## src/rtl/rr_arbiter8.sv

```systemverilog
// Eight-way round-robin arbiter with registered one-hot grant.
// A grant is force-released after MAX_HOLD cycles if its requester keeps asking.
module rr_arbiter8 #(
    parameter int MAX_HOLD = 15
) (
    input  logic       clk,
    input  logic       rst,
    input  logic [7:0] req,
    output logic [7:0] gnt,
    output logic [2:0] gnt_idx,
    output logic       gnt_valid,
    output logic       preempt
);

    typedef enum logic [1:0] {
        IDLE    = 2'd0,
        GRANT   = 2'd1,
        RELEASE = 2'd2
    } state_t;

    localparam logic [3:0] HOLD_LIM = 4'(MAX_HOLD - 1);

    state_t     state;
    state_t     state_nx;
    logic [2:0] ptr;
    logic [2:0] ptr_nx;
    logic [2:0] pick;
    logic [2:0] scan;
    logic [3:0] hold_cnt;
    logic [3:0] hold_nx;
    logic       found;
    logic       hold_req;
    logic       at_limit;
    logic [7:0] gnt_nx;
    logic [2:0] idx_nx;
    logic       valid_nx;
    logic       preempt_nx;

    // Scan from the far end so the closest set bit to ptr wins.
    always_comb begin
        found = 1'b0;
        pick  = ptr;
        scan  = ptr;
        for (int k = 7; k >= 0; k--) begin
            scan = ptr + 3'(k);
            if (req[scan]) begin
                found = 1'b1;
                pick  = scan;
            end
        end
    end

    assign hold_req = req[gnt_idx];
    assign at_limit = (hold_cnt == HOLD_LIM);

    always_ff @(posedge clk) begin
        if (rst) begin
            state     <= IDLE;
            ptr       <= 3'd0;
            hold_cnt  <= 4'd0;
            gnt       <= 8'd0;
            gnt_idx   <= 3'd0;
            gnt_valid <= 1'b0;
            preempt   <= 1'b0;
        end else begin
            state     <= state_nx;
            ptr       <= ptr_nx;
            hold_cnt  <= hold_nx;
            gnt       <= gnt_nx;
            gnt_idx   <= idx_nx;
            gnt_valid <= valid_nx;
            preempt   <= preempt_nx;
        end
    end

    always_comb begin
        state_nx = state;
        ptr_nx   = ptr;
        hold_nx  = hold_cnt;
        unique case (state)
            GRANT: begin
                hold_nx = hold_cnt + 4'd1;
                if (!hold_req || at_limit) begin
                    state_nx = RELEASE;
                    ptr_nx   = gnt_idx + 3'd1;
                end
            end
            IDLE, RELEASE: begin
                hold_nx  = 4'd0;
                state_nx = found ? GRANT : IDLE;
            end
            default: state_nx = IDLE;
        endcase
    end

    // A dropped request takes precedence over the limit: no preempt then.
    always_comb begin
        gnt_nx     = 8'd0;
        idx_nx     = gnt_idx;
        valid_nx   = 1'b0;
        preempt_nx = 1'b0;
        unique case (state)
            GRANT: begin
                if (state_nx == GRANT) begin
                    gnt_nx   = gnt;
                    valid_nx = 1'b1;
                end else begin
                    preempt_nx = hold_req && at_limit;
                end
            end
            IDLE, RELEASE: begin
                if (found) begin
                    gnt_nx   = 8'd1 << pick;
                    idx_nx   = pick;
                    valid_nx = 1'b1;
                end
            end
            default: ;
        endcase
    end

endmodule

```

## config.mk

```make
export PLATFORM = asap7
export DESIGN_NAME = rr_arbiter8
export DESIGN_NICKNAME = d
export VERILOG_FILES = /design/src/rtl/rr_arbiter8.sv
export SDC_FILE = /design/constraint.sdc
export NUM_CORES = 1
export LEC_CHECK = 0
export BUFFER_PORTS_ARGS = -buffer_cell BUFx4_ASAP7_75t_R
export CAP_MARGIN = 20
export CORE_MARGIN = 1
export CORE_UTILIZATION = 35
export CORNER = BC
export CTS_CLUSTER_SIZE = 12
export DETAILED_ROUTE_END_ITERATION = 7
export GPL_TIMING_DRIVEN = 0
export PLACE_DENSITY_LB_ADDON = 0.2
export SLEW_MARGIN = 20
export SYNTH_ARGS = -nofsm -noshare
export SYNTH_HDL_FRONTEND = slang
export SYNTH_SLANG_ARGS = --single-unit
```

## constraint.sdc

```tcl
# times in ps, capacitances in fF
create_clock -name clk -period 963 [get_ports clk]
set_clock_uncertainty 20 [all_clocks]
set_input_delay 288.9 -clock clk [delete_from_list [all_inputs] [get_ports clk]]
set_output_delay 288.9 -clock clk [all_outputs]
set_load 0.5 [all_outputs]
```

Word-level counts from Yosys, hierarchy flattened
Cells that the tools add are included.
{"block": "word_totals", "reg_bits": 22, "latchBits": 0, "mem_bits_rw": 0, "rom_bits": 0, "inputBits": 10, "output_inout_bits": 13, "word_cells": 85, "memories": 0}
{"block": "op_classes", "addsub": 9, "mul": 0, "div": 0, "n_lt_le_gt_ge": 9, "n_eq_ne": 5, "shift": 1, "n_mux": 44, "bitwise": 1, "n_reduce_logical": 9}
{"op": "3-bit by 4-bit < comparator with 1-bit output, second input constant", "count": 9}
{"op": "1-bit binary-select mux with 3-bit select", "count": 9}
{"op": "3-bit two-way mux", "count": 8}
{"op": "1-bit two-way mux", "count": 20}
{"op": "8-bit two-way mux", "count": 2}
{"op": "8-bit case mux with 2 select lines", "count": 1}
{"op": "3-bit adder, second input constant", "count": 4}
{"op": "4-bit case mux with 2 select lines", "count": 1}
{"op": "1-bit by 3-bit << shifter with 8-bit output, first input constant", "count": 1}
{"op": "3-bit by 1-bit adder with 3-bit output, second input constant", "count": 2}
{"op": "3-bit by 2-bit adder with 3-bit output, second input constant", "count": 2}
{"op": "4-bit by 1-bit adder with 4-bit output, second input constant", "count": 1}
{"op": "2-bit by 1-bit equality test with 1-bit output, second input constant", "count": 2}
{"op": "4-bit equality test, second input constant", "count": 1}
{"op": "2-bit case mux with 2 select lines", "count": 1}
{"op": "2-bit AND reduction", "count": 2}
{"op": "3-bit OR reduction", "count": 1}
{"op": "2-bit equality test, second input constant", "count": 1}
{"op": "2-bit zero test", "count": 1}
{"op": "2-bit two-way mux", "count": 1}
{"op": "2-bit != test, second input constant", "count": 1}
{"op": "1-bit case mux with 2 select lines", "count": 1}
{"op": "2-bit nonzero test", "count": 1}
{"op": "2-bit OR reduction", "count": 1}
{"op": "4 further kinds", "count": 4}

Longest topological paths before layout
Gate-level depths: netlist (run 1).
{"block": "depth", "ltp_word": 16, "mapped_depth": 9}

Worst setup path before layout (run 1)
No wires, ideal clock.
{"block": "synth_path", "path_type": "input-to-reg", "startpoint": "input req[7]", "endpoint": "register gnt[0]", "t_arrival_ps": 486.7, "slack_ps": 447.1, "stages": 9, "n_path_buf": 1, "path_cell_list": "BUFx2 AND2x2 AO211x2 AO221x1 AND4x2 OR5x1 AND2x2 OA211x2 AO32x1"}
{"block": "synth_via", "elab_chain_len": 14}
{"item": "start: declaration", "line": "8", "source": "input logic [7:0] req,"}
{"item": "1-bit binary-select mux with 3-bit select", "line": "46", "source": "if (req[scan]) begin"}
{"item": "1-bit two-way mux (not written as such)", "line": "46"}
{"item": "1-bit two-way mux (8 in a row)", "line": "46"}
{"item": "1-bit two-way mux", "line": "90", "source": "state_nx = found ? GRANT : IDLE;"}
{"item": "2-bit case mux with 2 select lines", "line": "80", "source": "unique case (state)"}
{"item": "2-bit by 1-bit equality test with 1-bit output", "line": "104", "source": "if (state_nx == GRANT) begin"}
{"item": "2-bit != test (no source line)"}
{"item": "end signal: assignment", "line": "69", "source": "gnt <= gnt_nx;"}
{"item": "end: declaration", "line": "9", "source": "output logic [7:0] gnt,"}
Parallel ways exist; a longest one is shown, timed or not. The select of a mux whose other input is x is not followed.
A chain may end at the register's enable or synchronous reset.

Worst setup path after layout (run 1)
{"block": "layout_path", "startpoint": "input req[3]", "endpoint": "register gnt[0]"}
Same word-level chain as after synthesis.

==> results list, run 1 <==
* Run status: finished, final reports clean
* Clk sinks: 22
- The count of buffers added on input and output ports is 19.
* Count of distinct cell types in the synthesized netlist: 35
- Worst rel slew slack: 0.778
- Half-perimeter wire length after detailed placement: 531 um
- Timing would allow up to 2070 MHz.
* Net count after synthesis: 267
* DRT Wirelength: 648 um
- After floorplanning, the core was sized to cover 85.8 um^2.
- Once detail routing completed, the nets flagged for antenna violations numbered 0.
- Area growth, synth to finish: 13.6%
- Most frequent CP cell: AND2x2
- Fraction of the yosys area taken by sequential cells: 0.207
- The detailed router finished its first iteration with 82 violations.
- In this run the count of I/O pins placed on the die edge is 23.
- Using the TritonRoute via totals, the vias-per-cell ratio works out to 6.79.
* Pin count of the biggest net entering global routing: 14
* Delay of the slowest cell on the worst path: 37 ps
- Most instantiated flip-flop cell in the synthesis netlist: DFFHQNx1
- The repair_antennas step left the layout with diodes totalling 0.
* Worst-Skew Late Latency: 37 ps
- Worst-case vdd ir drop: 0.00169 V
* NumNets Final: 291
- In this run the number of H-tree levels came out at 1.
- Launch instance of the worst min-delay path: gnt[3]
- Number of rows in the core area: 34
* Clock tree buffer depth: 2
- STA puts the critical path data required time at 979 ps.
- The via count of the first global-routing pass came to 2,186.
- Gp weighted congestion: 0.555
- For this design, the CTS-stage hold fixing added 0 buffers.
- The synthesized design contains 22 register bits.
* Worst Hold Class: reg2reg
- Unrepaired setup endpoints after global routing: false
- In the detailed route, the total length drawn on M4 is 41 um.
* Fraction of post-synthesis cell area in the top cell type by area: 0.207
* Final hold slack: 24.0 ps
- Setup total negative slack on the finished layout was measured at 0 ps.
- The top cell types in the final layout, fill and taps aside, are 27 x NAND2x1, 25 x INVx1, 22 x AND2x2, 22 x DFFHQNx1, 19 x BUFx4.
- Averaged over all synthesized cells, the footprint is 0.121 um^2.
* Slew of the pin with the lowest slew margin: 71.2 ps
- Post-CTS resize count: 0
- Crit. End Element: register
* Hold violation total from the final report: 0
* Wl on M2: 290 um
* Synth area leaders: DFFHQNx1 21%, NAND2x1 7.6%, AO211x2 6.8%
- After detailed routing, the M3 layer carries 305 um of wire.
- Max Cap Viol: 0
- Cell area power density: 7530 nW/um^2
- Of the cells placed in the final design, the portion with a size suffix greater than 1 is 0.389.
- Residual DRC count: 0
* Slowest cell on the critical path: OR5x1
- The max-slew violation total from the final report is 0.
* Data arrival at the endpoint of the critical path: 499 ps
- YS warnings: 1
* Post-synthesis instance area: 31.0 um^2
- Clock slew seen by the registers of the worst setup and hold paths: 29 ps
- For this run, asynchronously set or reset flops after synthesis account for 0.
* Number of cells after detailed placement: 344
* CP Cell Sequence: BUFx4 > AND2x2 > AO211x2 > AO221x1 > AND4x2 > OR5x1 > AND2x2 > OA211x2 > AO32x1
- For this run, the total global-route usage over all layers was measured as 0.0603.
- For this design the static power due to leakage is 21.9 nW.
- Clock Tree Root: BUFx2
- Layout fillers: 475
* Worst flop-to-flop path startpoint: ptr[1]
- Global route total overflow: 0
- Routed wire length per instance: 1.86 um
* Number of vias after detailed routing: 2,364
* Wire length of the first global-routing pass: 1.06 mm
- Measured along the x axis, the die boundary spans 11.4 um.
- In the finished design, the share of the clock period the worst path needs comes to 0.502.
- The die is 11.4 um tall.
- Post-layout min period: 483 ps
* Clock tree from TritonCTS: built
- Util after Layout: 0.410
* Most frequent standard cell in the layout excluding fill and tap cells: NAND2x1
- Clock tree synthesis inserted a total of 3 buffers.
- STA classifies the critical path startpoint as an input port.
- Die Outline Area: 130 um^2
- Effective utilization at floorplan: 0.361
- After technology mapping, the gate count stands at 257.
* Class of the most critical setup path: in2reg
- Highest metal layer with signal wires: M5
- Biggest fanout along the worst timing path: 5
- Setup violations remaining at the end of the flow were counted as 0.
- Before antenna repair, the detailed router went through 3 iterations.
- Sum of internal, switching and leakage power: 0.265 mW
- The critical path starts at req[3].
- Leading area contributor after synthesis: DFFHQNx1
- Post-CTS setup buffer count: 0
- Once layout is complete, the cells apart from fillers number 348.
==> state kept, by name, summed over array words and instances (netlist names) <==
signal     count
state          2
ptr            3
gnt_valid      1
gnt            8
gnt_idx        3
preempt        1
hold_cnt       4
==> worst paths after layout <==
path                               end  slack, ps  depth (start not counted)
worst max-delay path            gnt[0]        480                          9
worst max register to register  gnt[1]        665                          9
worst min register to register  gnt[3]         24                          2
worst min-delay path            gnt[3]         24                          2
==> report_power, final <==
| group | internal [mW] | total (mW) | leakage [nW] | switching [mW] |
|---|---|---|---|---|
| registers | 0.0466 | 0.0526 | 3.59 | 0.00605 |
| logic | 0.0943 | 0.196 | 18.2 | 0.102 |
| clock network | 0.00487 | 0.0163 | 0.179 | 0.0114 |
==> worst max-delay path: cells and delay by family <==
family / cells / cell delay [ps]
compound gates: 4 / 95
simple gates: 4 / 94
buf+inv: 1 / 19
==> cell type report <==
cell class,count,area [um^2],area share
tap,68,1.98,0.0563
clock buffer,3,0.219,0.00621
buffer,14,1.17,0.0331
timing repair buffer,19,1.94,0.0551
sequential,22,6.42,0.182
inverter,27,1.21,0.0344
clock inverter,1,0.0729,0.00207
multi-input combinational,194,22.2,0.630
==> kinds of logic after synthesis <==
family	Yosys count	synth area share
AOI/OAI and AO/OA	80	0.360
xor gates and xnor gates	8	0.0414
buffers and inverters	41	0.0767
DFF	22	0.207
and+or+nand+nor	106	0.315
==> Yosys cell counts, drive strengths merged, types with 5 or more instances <==
library cell / n
OR2: 5
AO221: 6
OR3: 17
AO211: 9
NOR2: 5
AND3: 17
XNOR2: 6
AND2: 22
BUF: 14
DFFHQN: 22
INV: 27
OA21: 7
OA211: 16
AOI211: 9
AO32: 8
NAND2: 27
AO21: 9
==> metrics by stage <==
stage	setup slack (ps)	area, um^2
6_report	480	35.2
5_1_grt	471	35.2
4_1_cts	481	35.2
3_5_place_dp	435	34.9
3_3_place_gp	434	34.9
2_1_floorplan	447	31.0
==> metal layers <==
| metal | vias to the layer above | GRT usage |
|---|---|---|
| M5 | 0 | 0.0134 |
| M3 | 93 | 0.116 |
| M4 | 11 | 0.0120 |
| M6 | 0 | 0 |
| M2 | 1275 | 0.151 |
| M1 | 985 | - |
| M7 | - | 0 |
Note: power is estimated with default switching activity, not from simulation.
==> run 2: changes to the inputs <==
--- a/config.mk
+++ b/config.mk
@@ -5,6 +5,7 @@
 export SDC_FILE = /design/constraint.sdc
 export NUM_CORES = 1
 export LEC_CHECK = 0
+export ABC_AREA = 1
 export BUFFER_PORTS_ARGS = -buffer_cell BUFx4_ASAP7_75t_R
 export CAP_MARGIN = 20
 export CORE_MARGIN = 1
==> constraint.sdc (replaced) <==
# times in ps, capacitances in fF
create_clock -name clk -period 440 [get_ports clk]
set_clock_uncertainty 20 [all_clocks]
set_input_delay 132 -clock clk [delete_from_list [all_inputs] [get_ports clk]]
set_output_delay 132 -clock clk [all_outputs]
set_load 0.5 [all_outputs]
==> run 2 against run 1 <==
Net effect: non-clock buffer count down 5; synthesized cell count is 2.7% higher; core utilization up 0.42 points; cell area decreased by 4.2%.
==> results list, run 2 <==
- Run status: finished, final reports clean
- The largest registers in the layout are gnt (8), hold_cnt (4).
- Slew Viols, Final: 0
- After detailed routing, no signal wire sits above M5.
- The register with the most flip-flops in the final layout is gnt.
- Clk sinks: 22
- Summed over all failing endpoints, the final setup total negative slack is 0 ps.
- Wire length of the first global-routing pass: 862 um
- Critical path required time: 446 ps
- Net count after synthesis: 274
- For this run, the top clock speed supported by timing is 2910 MHz.
* Clock Tree Root: BUFx2
- STA classifies the critical path startpoint as an input port.
- Clock tree synthesis inserted a total of 3 buffers.
- After legalization and detailed placement, the total HPWL measured 446 um.
* Fraction of the yosys area taken by sequential cells: 0.219
* Worst rel slew slack: 0.836
- Area of the placeable core: 81.3 um^2
* Post-layout min period: 343 ps
- Class of the most critical setup path: in2reg
- The tool flagged a number of max-cap violations equal to 0.
- Gates resized during post-CTS repair numbered 0.
* Post-Syn Instances: 264
- Summed over all layers, the routed wires come to 535 um.
- YS warnings: 1
- Mean area per synthesized cell: 0.111 um^2
- Wl on M2: 247 um
* Routed wire length per instance: 1.51 um
* Commonest cells in the synthesized netlist: 54 x NAND2x1, 38 x INVx1, 29 x AOI21x1
- In the final layout, the share of cells above drive strength 1 is 0.266.
* Number of register bits inferred by synthesis: 22
- The die covers 124 um^2.
- The total overflow left after global routing is 0.
* Area growth, synth to finish: 14.9%
- STA classifies the critical path endpoint as a register.
- Clock tree from TritonCTS: built
- Final ANT Viol Nets: 0
- Across every metal layer, demand over resource in global routing totals 0.0535.
* Final setup violation count: 0
- Ranked by total cell area, the synthesized netlist is headed by DFFHQNx1 22%, NAND2x1 16%, AOI21x1 12%.
* Biggest fanout along the worst timing path: 5
- Gp weighted congestion: 0.525
- 23 I/O pins were placed.
- Number of vias after detailed routing: 2,085
- The via count of the first global-routing pass was 1,962.
* Hold_buf cts: 0
- In this run the vertical extent of the chip is 11.2 um.
- Number of search-and-repair iterations in the first detailed-routing pass: 3
- Count of distinct cell types in the synthesized netlist: 26
- In the detailed route, the total length drawn on M3 is 248 um.
* Data arrival at the endpoint of the critical path: 349 ps
* Post-synthesis instance area: 29.4 um^2
- Clock tree buffer depth: 2
* CTS HTree Levels: 1
- In the routed layout, each cell is associated on average with a via count of 5.87.
* Slew of the pin with the lowest slew margin: 52.4 ps
* ANT cells: 0
* Width of the chip: 11.2 um
* Unrepaired setup endpoints after global routing: false
- Max FFs per register: 8
- Hold timing on the final database bottoms out at a slack of 27.6 ps.
- Port-buffer cells: 21
* NumNets Final: 300
- Buffers added to address setup during post-CTS repair amount to 0.
- Most used standard cell by instance count after synthesis: NAND2x1
- In the layout the commonest cells are 54 x NAND2x1, 38 x INVx1, 29 x AOI21x1.
- Clock latency on the worst-skew pair, taken at its later pin, is 37 ps.
- Most instantiated flip-flop cell in the synthesis netlist: DFFHQNx1
- Clock-pin slew was measured on the worst setup and hold paths at 31 ps.
- After the first detailed-routing iteration, the DRC count stood at 11.
- For this configuration, the core starts out at a cell density of 0.361.
- M4 WL post-DR: 33 um
* Residual DRC count: 0
- The worst hold path belongs to the class reg2reg.
- Post-route fraction of the period consumed by the critical path: 0.781
- Leading area contributor after synthesis: DFFHQNx1
- Fraction of post-synthesis cell area in the top cell type by area: 0.219
- Number of rows in the core area: 33
- Hold violation total from the final report: 0
- Synth async-reset ratio: 0
- The library cell used most frequently in the layout, excluding fill and tap cells, is NAND2x1.
- Entering global routing, the biggest net connects 14 pins.
-- run 2: layout make-up --
class / instances / area [um^2]
Sequential cell: 22 / 6.42
Timing Repair Buffer: 21 / 2.14
Inverter: 42 / 1.90
Fill cell: 459 / 47.6
Buffer: 7 / 0.671
Multi-Input combinational cell: 193 / 20.4
Tap cell: 66 / 1.92
Clock inverter: 1 / 0.0729
Clock buffer: 3 / 0.219
-- run 2: per-stage QoR --
step	instance area [um^2]	utilization	std cells	worst slack, ps
6_report	33.7	0.415	355	96.6
5_1_grt	33.7	0.415	355	85.7
4_1_cts	33.7	0.415	355	96.1
3_5_place_dp	33.4	0.411	351	57.8
3_3_place_gp	33.4	0.411	351	57.8
2_1_floorplan	29.3	-	264	93.0
-- run 2: final timing paths --
check	startpoint	to	slack (ps)	cells past startpoint
hold / removal	hold_cnt[2]	hold_cnt[2]	28	2
setup reg to reg	ptr[0]	gnt[4]	131	14
setup / recovery	req[4]	gnt[4]	97	16
hold reg to reg	hold_cnt[2]	hold_cnt[2]	28	2
-- run 2: cells by family (layout without fill, tap and decap cells) --
| kind of cell | after synthesis | count (layout) | share of synthesized area |
|---|---|---|---|
| compound gates | 74 | 74 | 0.286 |
| xor+xnor | 8 | 8 | 0.0437 |
| buf+inv | 49 | 74 | 0.0874 |
| simple gates | 111 | 111 | 0.365 |
| flops | 22 | 22 | 0.219 |
-- run 2: worst max-delay path, stage by stage --
cell and delay (ps):
BUFx4 17, INVx1 8, NOR2x1 11, NOR2x1 14
NAND2x1 12, NAND2x2 16, NOR2x2 13, NOR2x2 15
OAI21x1 12, AOI21x1 18, NOR2x1 16, NOR2x1 11
OAI21x1 13, AOI21x1 18, NAND2x1 10, AOI21x1 10
-- run 2: metal layers --
metal  track usage  up-vias
M7               0        -
M6               0        0
M5         0.00780        0
M4          0.0150        6
M3           0.103       64
M2           0.132     1119
M1               -      896
Power of run 2 is left out: the tool's default activity adds up to more than one toggle a clock period on the data nets, which glitch-free logic cannot reach.
